## src/rtl/conway_life_engine.sv

```systemverilog
// Game-of-Life board engine: holds a 2**LOG_W x 2**LOG_H board and runs
// CLEAR / RANDOM / STEP / TOGGLE commands over a valid/ready handshake.
module conway_life_engine #(
  parameter int         LOG_W        = 3,
  parameter int         LOG_H        = 3,
  parameter int         WRAP         = 1,
  parameter logic [8:0] BIRTH_MASK   = 9'b000001000,
  parameter logic [8:0] SURVIVE_MASK = 9'b000001100,
  parameter int         GEN_W        = 16
) (
  input  logic                   clk,
  input  logic                   reset,
  input  logic                   cmd_valid,
  output logic                   cmd_ready,
  input  logic [1:0]             cmd_op,
  input  logic [LOG_W+LOG_H-1:0] cmd_addr,
  input  logic                   rng_bit,
  input  logic [LOG_W+LOG_H-1:0] rd_addr,
  output logic                   rd_data,
  output logic                   done,
  output logic [GEN_W-1:0]       generation,
  output logic [LOG_W+LOG_H:0]   population,
  output logic                   stable
);

  localparam int AW = LOG_W + LOG_H;
  localparam int N  = 1 << AW;

  localparam logic [1:0] OP_CLEAR  = 2'd0;
  localparam logic [1:0] OP_RANDOM = 2'd1;
  localparam logic [1:0] OP_STEP   = 2'd2;

  localparam logic [LOG_W:0] DX_M = {(LOG_W+1){1'b1}};
  localparam logic [LOG_W:0] DX_Z = {(LOG_W+1){1'b0}};
  localparam logic [LOG_W:0] DX_P = {{LOG_W{1'b0}}, 1'b1};
  localparam logic [LOG_H:0] DY_M = {(LOG_H+1){1'b1}};
  localparam logic [LOG_H:0] DY_Z = {(LOG_H+1){1'b0}};
  localparam logic [LOG_H:0] DY_P = {{LOG_H{1'b0}}, 1'b1};

  // Masks widened so a 4-bit count indexes them without range issues.
  localparam logic [15:0] BIRTH16   = {7'b0000000, BIRTH_MASK};
  localparam logic [15:0] SURVIVE16 = {7'b0000000, SURVIVE_MASK};

  typedef enum logic [2:0] {S_IDLE, S_FILL, S_EVAL, S_COMMIT, S_TOG} state_t;

  state_t           r_state;
  logic             r_ready;
  logic             r_done;
  logic [GEN_W-1:0] r_gen;
  logic [AW:0]      r_pop;
  logic             r_stable;
  logic             r_fill_rnd;
  logic [AW-1:0]    r_addr;
  logic [AW-1:0]    r_idx;
  logic [3:0]       r_phase;
  logic [3:0]       r_cnt;
  logic             r_changed;
  logic             r_board [N];
  logic             r_next  [N];

  logic [LOG_W:0]   w_dx;
  logic [LOG_H:0]   w_dy;
  logic [LOG_W:0]   w_nx;
  logic [LOG_H:0]   w_ny;
  logic             w_in_range;
  logic [AW-1:0]    w_nb_addr;
  logic             w_nb_bit;
  logic             w_alive;
  logic             w_next;
  logic             w_last;
  logic             w_fill_bit;
  logic             w_wr_en;
  logic [AW-1:0]    w_wr_addr;
  logic             w_wr_data;

  assign cmd_ready  = r_ready;
  assign done       = r_done;
  assign generation = r_gen;
  assign population = r_pop;
  assign stable     = r_stable;
  assign rd_data    = r_board[rd_addr];

  // Neighbour offset for the current accumulation phase.
  always_comb begin
    w_dx = DX_Z;
    w_dy = DY_Z;
    case (r_phase)
      4'd0:    begin w_dx = DX_M; w_dy = DY_P; end
      4'd1:    begin w_dx = DX_Z; w_dy = DY_P; end
      4'd2:    begin w_dx = DX_P; w_dy = DY_P; end
      4'd3:    begin w_dx = DX_M; w_dy = DY_Z; end
      4'd4:    begin w_dx = DX_P; w_dy = DY_Z; end
      4'd5:    begin w_dx = DX_M; w_dy = DY_M; end
      4'd6:    begin w_dx = DX_Z; w_dy = DY_M; end
      4'd7:    begin w_dx = DX_P; w_dy = DY_M; end
      default: begin w_dx = DX_Z; w_dy = DY_Z; end
    endcase
  end

  // The extra top bit flags a step off either edge of the board.
  assign w_nx       = {1'b0, r_idx[LOG_W-1:0]} + w_dx;
  assign w_ny       = {1'b0, r_idx[AW-1:LOG_W]} + w_dy;
  assign w_in_range = (WRAP != 0) || (!w_nx[LOG_W] && !w_ny[LOG_H]);
  assign w_nb_addr  = {w_ny[LOG_H-1:0], w_nx[LOG_W-1:0]};
  assign w_nb_bit   = r_board[w_nb_addr] & w_in_range;
  assign w_alive    = r_board[r_idx];
  assign w_next     = w_alive ? SURVIVE16[r_cnt] : BIRTH16[r_cnt];
  assign w_last     = &r_idx;
  assign w_fill_bit = r_fill_rnd & rng_bit;

  // Single board write port shared by FILL, COMMIT and TOG.
  always_comb begin
    w_wr_en   = 1'b0;
    w_wr_addr = r_idx;
    w_wr_data = 1'b0;
    case (r_state)
      S_FILL:   begin w_wr_en = 1'b1; w_wr_data = w_fill_bit; end
      S_COMMIT: begin w_wr_en = 1'b1; w_wr_data = r_next[r_idx]; end
      S_TOG:    begin w_wr_en = 1'b1; w_wr_addr = r_addr; w_wr_data = ~r_board[r_addr]; end
      default:  begin w_wr_en = 1'b0; end
    endcase
  end

  // Board storage; deliberately not reset.
  always_ff @(posedge clk) begin
    if (w_wr_en && !reset) begin
      r_board[w_wr_addr] <= w_wr_data;
    end
    if ((r_state == S_EVAL) && (r_phase == 4'd8) && !reset) begin
      r_next[r_idx] <= w_next;
    end
  end

  // Command FSM with registered status outputs.
  always_ff @(posedge clk) begin
    if (reset) begin
      r_state    <= S_IDLE;
      r_ready    <= 1'b1;
      r_done     <= 1'b0;
      r_gen      <= {GEN_W{1'b0}};
      r_pop      <= {(AW+1){1'b0}};
      r_stable   <= 1'b0;
      r_fill_rnd <= 1'b0;
      r_addr     <= {AW{1'b0}};
      r_idx      <= {AW{1'b0}};
      r_phase    <= 4'd0;
      r_cnt      <= 4'd0;
      r_changed  <= 1'b0;
    end else begin
      r_done <= 1'b0;
      case (r_state)
        S_IDLE: begin
          if (cmd_valid) begin
            r_ready <= 1'b0;
            r_idx   <= {AW{1'b0}};
            r_phase <= 4'd0;
            r_cnt   <= 4'd0;
            r_addr  <= cmd_addr;
            case (cmd_op)
              OP_CLEAR, OP_RANDOM: begin
                r_state    <= S_FILL;
                r_fill_rnd <= (cmd_op == OP_RANDOM);
                r_pop      <= {(AW+1){1'b0}};
                r_gen      <= {GEN_W{1'b0}};
                r_stable   <= 1'b0;
              end
              OP_STEP: begin
                r_state   <= S_EVAL;
                r_changed <= 1'b0;
              end
              default: r_state <= S_TOG;
            endcase
          end
        end
        S_FILL: begin
          r_pop <= r_pop + {{AW{1'b0}}, w_fill_bit};
          r_idx <= r_idx + {{(AW-1){1'b0}}, 1'b1};
          if (w_last) begin
            r_state <= S_IDLE;
            r_ready <= 1'b1;
            r_done  <= 1'b1;
          end
        end
        S_EVAL: begin
          if (r_phase == 4'd8) begin
            r_phase <= 4'd0;
            r_cnt   <= 4'd0;
            r_idx   <= r_idx + {{(AW-1){1'b0}}, 1'b1};
            if (w_next != w_alive) r_changed <= 1'b1;
            if (w_last) begin
              r_state <= S_COMMIT;
              r_pop   <= {(AW+1){1'b0}};
            end
          end else begin
            r_cnt   <= r_cnt + {3'b000, w_nb_bit};
            r_phase <= r_phase + 4'd1;
          end
        end
        S_COMMIT: begin
          r_pop <= r_pop + {{AW{1'b0}}, r_next[r_idx]};
          r_idx <= r_idx + {{(AW-1){1'b0}}, 1'b1};
          if (w_last) begin
            r_state  <= S_IDLE;
            r_ready  <= 1'b1;
            r_done   <= 1'b1;
            r_gen    <= r_gen + {{(GEN_W-1){1'b0}}, 1'b1};
            r_stable <= ~r_changed;
          end
        end
        S_TOG: begin
          r_pop   <= r_board[r_addr] ? (r_pop - {{AW{1'b0}}, 1'b1})
                                     : (r_pop + {{AW{1'b0}}, 1'b1});
          r_state <= S_IDLE;
          r_ready <= 1'b1;
          r_done  <= 1'b1;
        end
        default: begin
          r_state <= S_IDLE;
          r_ready <= 1'b1;
        end
      endcase
    end
  end

endmodule
```

## config.mk

```make
export PLATFORM = asap7
export DESIGN_NAME = conway_life_engine
export DESIGN_NICKNAME = d
export VERILOG_FILES = /design/src/rtl/conway_life_engine.sv
export SDC_FILE = /design/constraint.sdc
export NUM_CORES = 1
export LEC_CHECK = 0
export BUFFER_PORTS_ARGS = -buffer_cell BUFx2_ASAP7_75t_R
export CAP_MARGIN = 20
export CORE_UTILIZATION = 30
export CORNER = BC
export DETAILED_ROUTE_END_ITERATION = 10
export PLACE_DENSITY_LB_ADDON = 0.1
export SYNTH_ARGS = -nofsm -noshare
export SYNTH_HDL_FRONTEND = slang
export SYNTH_SLANG_ARGS = --single-unit
```

## constraint.sdc

```tcl
# times in ps, capacitances in fF
create_clock -name clk -period 857 [get_ports clk]
set_input_delay 85.7 -clock clk [delete_from_list [all_inputs] [get_ports clk]]
set_output_delay 85.7 -clock clk [all_outputs]
set_load 1 [all_outputs]
```

==> Word-level counts from Yosys, hierarchy flattened <==
Memories as Yosys holds them, arrays and structs flattened. A register that Yosys moved wholly into a read port is not among the register bits.
Index checks and enable logic that the tools add are counted.
Widths: inputs -> output; s select.
{ "word_totals": {"register_bits": 51, "ram_bits": 128, "rom_bits": 96, "inputBits": 18, "out_inout_bits": 27, "word_cells": 132, "n_memories": 5} }
{ "classes": {"n_addsub": 10, "order_cmp": 1, "eq_ne": 16, "mux": 61, "n_bitwise": 4, "reduce_logical": 23} }
{ "mem_list": {"columns": ["memory", "words", "word_bits", "read_ports", "rd_ports_with_merged_regs", "wr", "line_no", "rtl"], "rows": [
  ["(name not given)", 8, 8, 1, 1, 0, "87", "case (r_phase)"],
  ["r_board", 64, 1, 4, 2, 1, "58", "logic r_board [N];"],
  ["r_next", 64, 1, 1, 1, 1, "59", "logic r_next [N];"],
  ["(name not given)", 16, 1, 1, 1, 0, "107", "assign w_next = w_alive ? SURVIVE16[r_cnt] : BIRTH16[r_cnt];"],
  ["(name not given)", 16, 1, 1, 1, 0, "107", null]
]} }
{ "ops": {"columns": ["operator", "n"], "rows": [
  ["$mux 6", 9],
  ["$mux 16", 3],
  ["$mux 7", 6],
  ["$pmux 7 s5", 1],
  ["$pmux 16 s2", 1],
  ["$mux 4", 7],
  ["$mux 1", 18],
  ["$mux 3", 6],
  ["$pmux 6 s3", 1],
  ["$add 16x1->16 const B", 1],
  ["$pmux 4 s2", 2],
  ["$add 7x1->7", 2],
  ["$ne 2x1->1 const B", 5],
  ["$reduce_and 5->1", 2],
  ["$pmux 3 s3", 1],
  ["$reduce_and 3->1", 3],
  ["$reduce_and 4->1", 2],
  ["$add 7x1->7 const B", 1],
  ["$sub 7x1->7 const B", 1],
  ["$add 3x3->3", 2],
  ["$add 6x1->6 const B", 1],
  ["$eq 3x2->1 const B", 2],
  ["$ne 2x2->1 const B", 3],
  ["$pmux 1 s2", 3],
  ["24 further kinds", 32]
]} }

==> Longest topological paths before layout <==
Gate-level depths: netlist of run 1.
An unclocked memory read counts as a cell.
{ "logic_depth": {"depth_word": 8, "depth_mapped": 15, "depth_no_buf": 13} }

==> Worst setup path before layout of run 1 <==
No wires, ideal clock.
{ "synth_path": {"path_type": "in2out", "start": "input port rd_addr[1]", "end": "output port rd_data", "arrival_ps": 261.1, "setup_slack_ps": 510.2, "cell_stages": 9, "path_cell_list": "BUFx2 > BUFx2 > NAND2x1 > OA211x2 > OR3x1 > OA211x2 > OA21x2 > AO21x1 > AO21x1"} }
{ "synth_via": {"elab_chain_cells": 1} }
{ "synth_lines": {"columns": ["element", "line_no", "rtl"], "rows": [
  ["start: declaration", "18", "input logic [LOG_W+LOG_H-1:0] rd_addr,"],
  ["$mem_v2 64x1", null, null],
  ["end: declaration", "19", "output logic rd_data,"]
]} }
No other way between the ends.

==> results of run 1 <==
-- cells in the mapped netlist, types with 2 or more instances --
| library cell | instances | area, um^2 |
|---|---|---|
| OA211x2 | 150 | 17.5 |
| AOI22x1 | 2 | 0.292 |
| INVx2 | 3 | 0.175 |
| OR2x2 | 18 | 1.57 |
| BUFx6f | 8 | 1.17 |
| NOR3x1 | 3 | 0.481 |
| NOR2x1 | 159 | 13.9 |
| AO31x2 | 2 | 0.467 |
| BUFx3 | 7 | 0.612 |
| OR3x1 | 218 | 19.1 |
| BUFx2 | 108 | 7.87 |
| AO221x1 | 12 | 1.75 |
| OA21x2 | 135 | 13.8 |
| OAI21x1 | 57 | 6.65 |
| AOI211x1 | 8 | 1.40 |
| AND2x2 | 62 | 5.42 |
| OR4x1 | 6 | 0.612 |
| DFFHQNx1 | 197 | 57.4 |
| AO21x1 | 89 | 7.79 |
| INVx1 | 152 | 6.65 |
| AND5x1 | 3 | 0.350 |
| AND3x1 | 53 | 4.64 |
| XNOR2x2 | 16 | 2.57 |
| NAND2x1 | 188 | 16.4 |
| AOI21x1 | 28 | 3.27 |
| OA33x2 | 2 | 0.292 |
| AND4x1 | 8 | 0.816 |
| OA31x2 | 3 | 0.656 |
-- metal layers --
layer	GRT usage [%]	share of wire, %	up-vias	wire length, um
M3	16.5	46	648	2560
M2	22.6	47	8638	2610
M5	1.49	1.2	0	67
M4	1.60	5.2	60	288
M6	0	0	0	0
M7	0	0	-	0
M1	-	-	5764	-
-- state kept, by name (all words and copies together), names as in the netlist, 3 cells and up, named ones only --
signal and cells:
r_state 3, r_next 64, population 7, r_phase 4, generation 16, r_addr 6
r_idx 6, r_board 64, r_cnt 4
-- worst paths after layout --
kind | slack (ps) | start | depth (start not counted) | endpoint
worst min register to register | 35 | r_next[29]$_DFFE_PP_ | 1 | r_next[29]$_DFFE_PP_
worst max-delay path | 278 | flop | 10 | r_next[56]$_DFFE_PP_
worst min-delay path | 35 | r_next[29]$_DFFE_PP_ | 1 | r_next[29]$_DFFE_PP_
worst max register to register | 278 | flop | 10 | r_next[56]$_DFFE_PP_
-- layout make-up --
type                       instances  area, um^2
inverter                         155        6.82
clock inverter                     9        1.72
clock buffer                      23        7.73
fill                            3140         441
multi-input combinational       1236         122
sequential                       197        57.5
timing repair buffer              48        3.62
tap                              236        6.88
-- power groups by stage --
| stage | Sequential, W | Combinational [W] | Clock [W] |
|---|---|---|---|
| after global placement | 0.000433 | 0.000437 | 0 |
| final | 0.000422 | 0.000439 | 0.000448 |
| after global routing | 0.000424 | 0.000458 | 0.000464 |
| after floorplan | 0.000411 | 0.000404 | 0 |
| after CTS | 0.000422 | 0.000438 | 0.000454 |
| after detailed placement | 0.000433 | 0.000436 | 0 |
-- cells by family after synthesis --
logic type	synth area share, %
AOI/OAI and AO/OA	28.0
xor gates and xnor gates	1.39
adders and majority gates	0.104
buffers and inverters	8.60
DFF	29.3
and+or+nand+nor	32.6
-- metrics by stage --
stage | instances | area [um^2] | utilization [%] | setup slack [ps] | hold WS (ps)
3_3_place_gp | 1872 | 197 | 30.4 | 304 | 34.6
5_1_grt | 1904 | 206 | 31.9 | 259 | 35.8
6_report | 1904 | 206 | 31.9 | 278 | 34.8
2_1_floorplan | 1713 | 196 | - | 510 | 33.3
3_5_place_dp | 1872 | 197 | 30.4 | 296 | 34.8
4_1_cts | 1904 | 206 | 31.9 | 299 | 35.1
==> results.toml, run 1 <==
[power]
p_leak_nw = 138
pwr-share-seq_pct = 32.2
combPwrFrac_pct = 33.5
p_total_w = 0.00131
power.internal_w = 0.000860
p_per_area_nw_per_um2 = 6350
switching_share_pct = 34.3
clock_power_share_pct = 34.2
peakVddDrop_uv = 2230
p_sw_w = 0.000449

[worst_setup_path]
crit_family = "simple AND/OR/NAND/NOR gates"
path_buf_inv = 1
path_cells = "INVx1 -> OA211x2 -> OR3x1 -> OA211x2 -> OR3x1 -> AND3x1 -> OR3x1 -> NAND2x2 -> OR3x1 -> OAI21x1"
crit_type = "flop to flop"
crit_required_ps = 916
endpoint_kind = "flop"
slowest_delay_ps = 106
cp_max_fo = 64
crit_top_cell = "OR3x1"
crit_path_start_kind = "flop"
slowest_stage = "DFFHQNx1"
cp_data_arrival_time_ps = 638

[yosys]
yosys_warnings = 1
synth.net_count = 1732
synthFlopType = "DFFHQNx1"
syn_avg_cell_area_um2 = 0.114
syn_area_um2 = 196
ys_types = 44
ys_seq_area_share_pct = 29.3
ys_seq_elements = 197
async_flop_share_pct = 0
syn_inst = 1713

[die]
io_pins = 45
die_h_um = 27.6
coreArea_um2 = 647
initial_core_util_pct = 30.3
rows = 94
die-area_um2 = 760
dieWidth_um = 27.6

[drt]
firstDrtPassIters = 4
routed_via_density = 7.94
dr.first_iter.drc_count = 406
ant_nets = 0
avgRoutedWirePerCell_um = 2.90
vias = 15100
drc = 0
wl_mm = 5.53

[cts]
cts_hold_buffers = 0
clkLatencyLatePin_ps = 66
clock-sinks = 197
ctsHtreeMaxLevel = 4
path_clk_slew_ps = 14
clockRootBuffer = "BUFx8"
cts.repair.resized = 0
tritoncts = "built"
cts_buffers = 17
cts.path.max_buffers = 2
postCtsSetupRepairBufs = 0

[timing]
post-route-min-period_ps = 579
rsz0062_at_grt = "no"
finalSetupTns_ps = 0
finalCritPeriodShare_pct = 67.5
hold_viol = 0
drv_slew = 0
setup_viol = 0
tightest_slew_ps = 279
fmax_mhz = 1730
max_slew_margin_pct = 12.9
skew_ps = 8.61

[final_layout]
layout_commonest_cell = "OR3x1"
syn_to_final_growth_pct = 5.11
most-common-layout-cells = "OR3x1, DFFHQNx1, NAND2x1"
drive_gt1_share_pct = 29.0
final_nets = 1674
antennaDiodeCount = 0

[placed_design]
portBuffers = 44
hpwl_mm = 3.76
place_congestion = 0.563

[outcome]
status = "finished, final reports clean"

[grt]
grt_max_degree = 71
grt_pass1_vias = 13100
track_usage_pct = 8.65
grt-ovfl-total = 0
grt_pass1_wl_mm = 8.00

[worst_hold_path]
hold_class = "flop to flop"

[job]
max-cap-violations = 0
No activity file was read; power rests on OpenSTA's default activity.
==> run 2: changes to the inputs <==
==> constraint.sdc (replaced) <==
# times in ps, capacitances in fF
create_clock -name clk -period 560 [get_ports clk]
set_input_delay 56 -clock clk [delete_from_list [all_inputs] [get_ports clk]]
set_output_delay 56 -clock clk [all_outputs]
set_load 1 [all_outputs]
==> run 2 against run 1 <==
  * Fmax is 29% higher
  * Count of clock-buffer cells in the layout is 3 lower
  * Routed wire length is 0.42% lower
  * Die area stayed put
  * Largest cell class unchanged
==> results.toml, run 2 (synthesis results as in run 1) <==
[power]
switching_share_pct = 35.5
power.internal_w = 0.00124
pwr-share-seq_pct = 32.8
peakVddDrop_uv = 2910
p_sw_w = 0.000685
combPwrFrac_pct = 35.6
p_per_area_nw_per_um2 = 9380
clock_power_share_pct = 31.6
p_leak_nw = 138

[die]
dieWidth_um = 27.6
coreArea_um2 = 647
io_pins = 45
die-area_um2 = 760
rows = 94
die_h_um = 27.6
initial_core_util_pct = 30.3

[final_layout]
postLayoutCellArea_um2 = 206
layout_commonest_cell = "OR3x1"
regArea_um2 = 57.5
multi_input_area_um2 = 122
antennaDiodeCount = 0
post-route-util_pct = 31.8
drive_gt1_share_pct = 29.4
most-common-layout-cells = "OR3x1, DFFHQNx1, NAND2x1"
syn_to_final_growth_pct = 4.90
final_nets = 1683
fillers = 3103

[grt]
grt_pass1_vias = 13100
grt-ovfl-total = 0
track_usage_pct = 8.59
grt_pass1_wl_mm = 7.92
grt_max_degree = 65

[placed_design]
place_congestion = 0.562
dpl_cell_area_um2 = 198
hpwl_mm = 3.84
portBuffers = 44

[worst_hold_path]
hold_class = "input pin to flop"
holdCritStartpoint = "cmd_addr[5]"
hold_depth = 2

[timing]
finalCritPeriodShare_pct = 80.1
tightest_slew_ps = 231
skew_ps = 13.3
finalSetupTns_ps = 0
max_slew_margin_pct = 28.0
drv_slew = 0
setup_viol = 0
post-route-min-period_ps = 449
fmax_mhz = 2230
hold_viol = 0
rsz0062_at_grt = "no"

[drt]
routed_via_density = 7.83
vias = 15000
avgRoutedWirePerCell_um = 2.88
dr.first_iter.drc_count = 345
drc = 0
ant_nets = 0
wl_m2_mm = 2.54
route.m3.wl_mm = 2.59
routed-wl-m4_um = 303
firstDrtPassIters = 4
wl_mm = 5.50

[worst_setup_path]
crit_path_start_kind = "flop"
r2r_end = "r_next[5]$_DFFE_PP_"
cp_data_arrival_time_ps = 500
crit_required_ps = 611
cp_max_fo = 40
endpoint_kind = "flop"
crit_type = "flop to flop"
reg2reg_slack_ps = 111
reg2reg_depth = 11

[cts]
cts_buffers = 17
clockRootBuffer = "BUFx8"
clkLatencyLatePin_ps = 69
ctsHtreeMaxLevel = 4
path_clk_slew_ps = 13
postCtsSetupRepairBufs = 0
clock-sinks = 197
cts_hold_buffers = 0
cts.repair.resized = 0
cts.path.max_buffers = 2
tritoncts = "built"

[outcome]
status = "finished, final reports clean"

[job]
max-cap-violations = 0
[run 2: layout make-up]
class | instances | area share, %
sequential | 197 | 28.0
clock inverter | 12 | 0.914
inverter | 155 | 3.32
clock buffer | 20 | 3.04
multi-input combinational | 1236 | 59.2
tap | 236 | 3.35
timing repair buffer | 57 | 2.20
[run 2: layer usage]
metal  share of wire [%]  vias up  GRT usage, %
M3                    47      626          16.7
M6                     0        0             0
M2                    46     8518          21.9
M4                   5.5       62          1.61
M5                   1.3        0          1.49
M1                     -     5782             -
M7                     0        -             0
[run 2: power by group through the flow]
stage / Sequential [W] / Combinational (W) / Clock (W)
after floorplan: 0.000629 / 0.000619 / 0
after global routing: 0.000635 / 0.000715 / 0.000637
after CTS: 0.000633 / 0.000686 / 0.000620
final: 0.000633 / 0.000686 / 0.000611
after global placement: 0.000651 / 0.000683 / 0
after detailed placement: 0.000650 / 0.000683 / 0
[run 2: through the flow]
step / setup slack [ps] / hold WS, ps / cells / power [W]
global route: 107 / 2.71 / 1913 / 0.00199
floorplan: 219 / 33.3 / 1713 / 0.00125
finish: 111 / 9.90 / 1913 / 0.00193
CTS: 133 / 8.61 / 1913 / 0.00194
detailed placement: 133 / 34.6 / 1881 / 0.00133
global placement: 136 / 34.4 / 1881 / 0.00133
[run 2: critical path: stages, from the launching register on]
cell	delay, ps
DFFHQNx3	84
BUFx3	44
OA211x2	39
OR3x1	20
OA211x2	25
OR3x1	24
AND3x1	20
OAI21x1	17
NAND2x2	26
BUFx6f	33
OR3x1	37
OAI21x1	6
[run 2: worst max path at each step]
stage | startpoint | to | cells past startpoint
detailed placement | flop | population[6]$_SDFFE_PP0P_ | 14
CTS | flop | population[6]$_SDFFE_PP0P_ | 14
floorplan | flop | population[6]$_SDFFE_PP0P_ | 14
global route | flop | r_board[5]$_DFFE_PP_ | 11
finish | flop | r_next[5]$_DFFE_PP_ | 11
global placement | flop | population[6]$_SDFFE_PP0P_ | 14
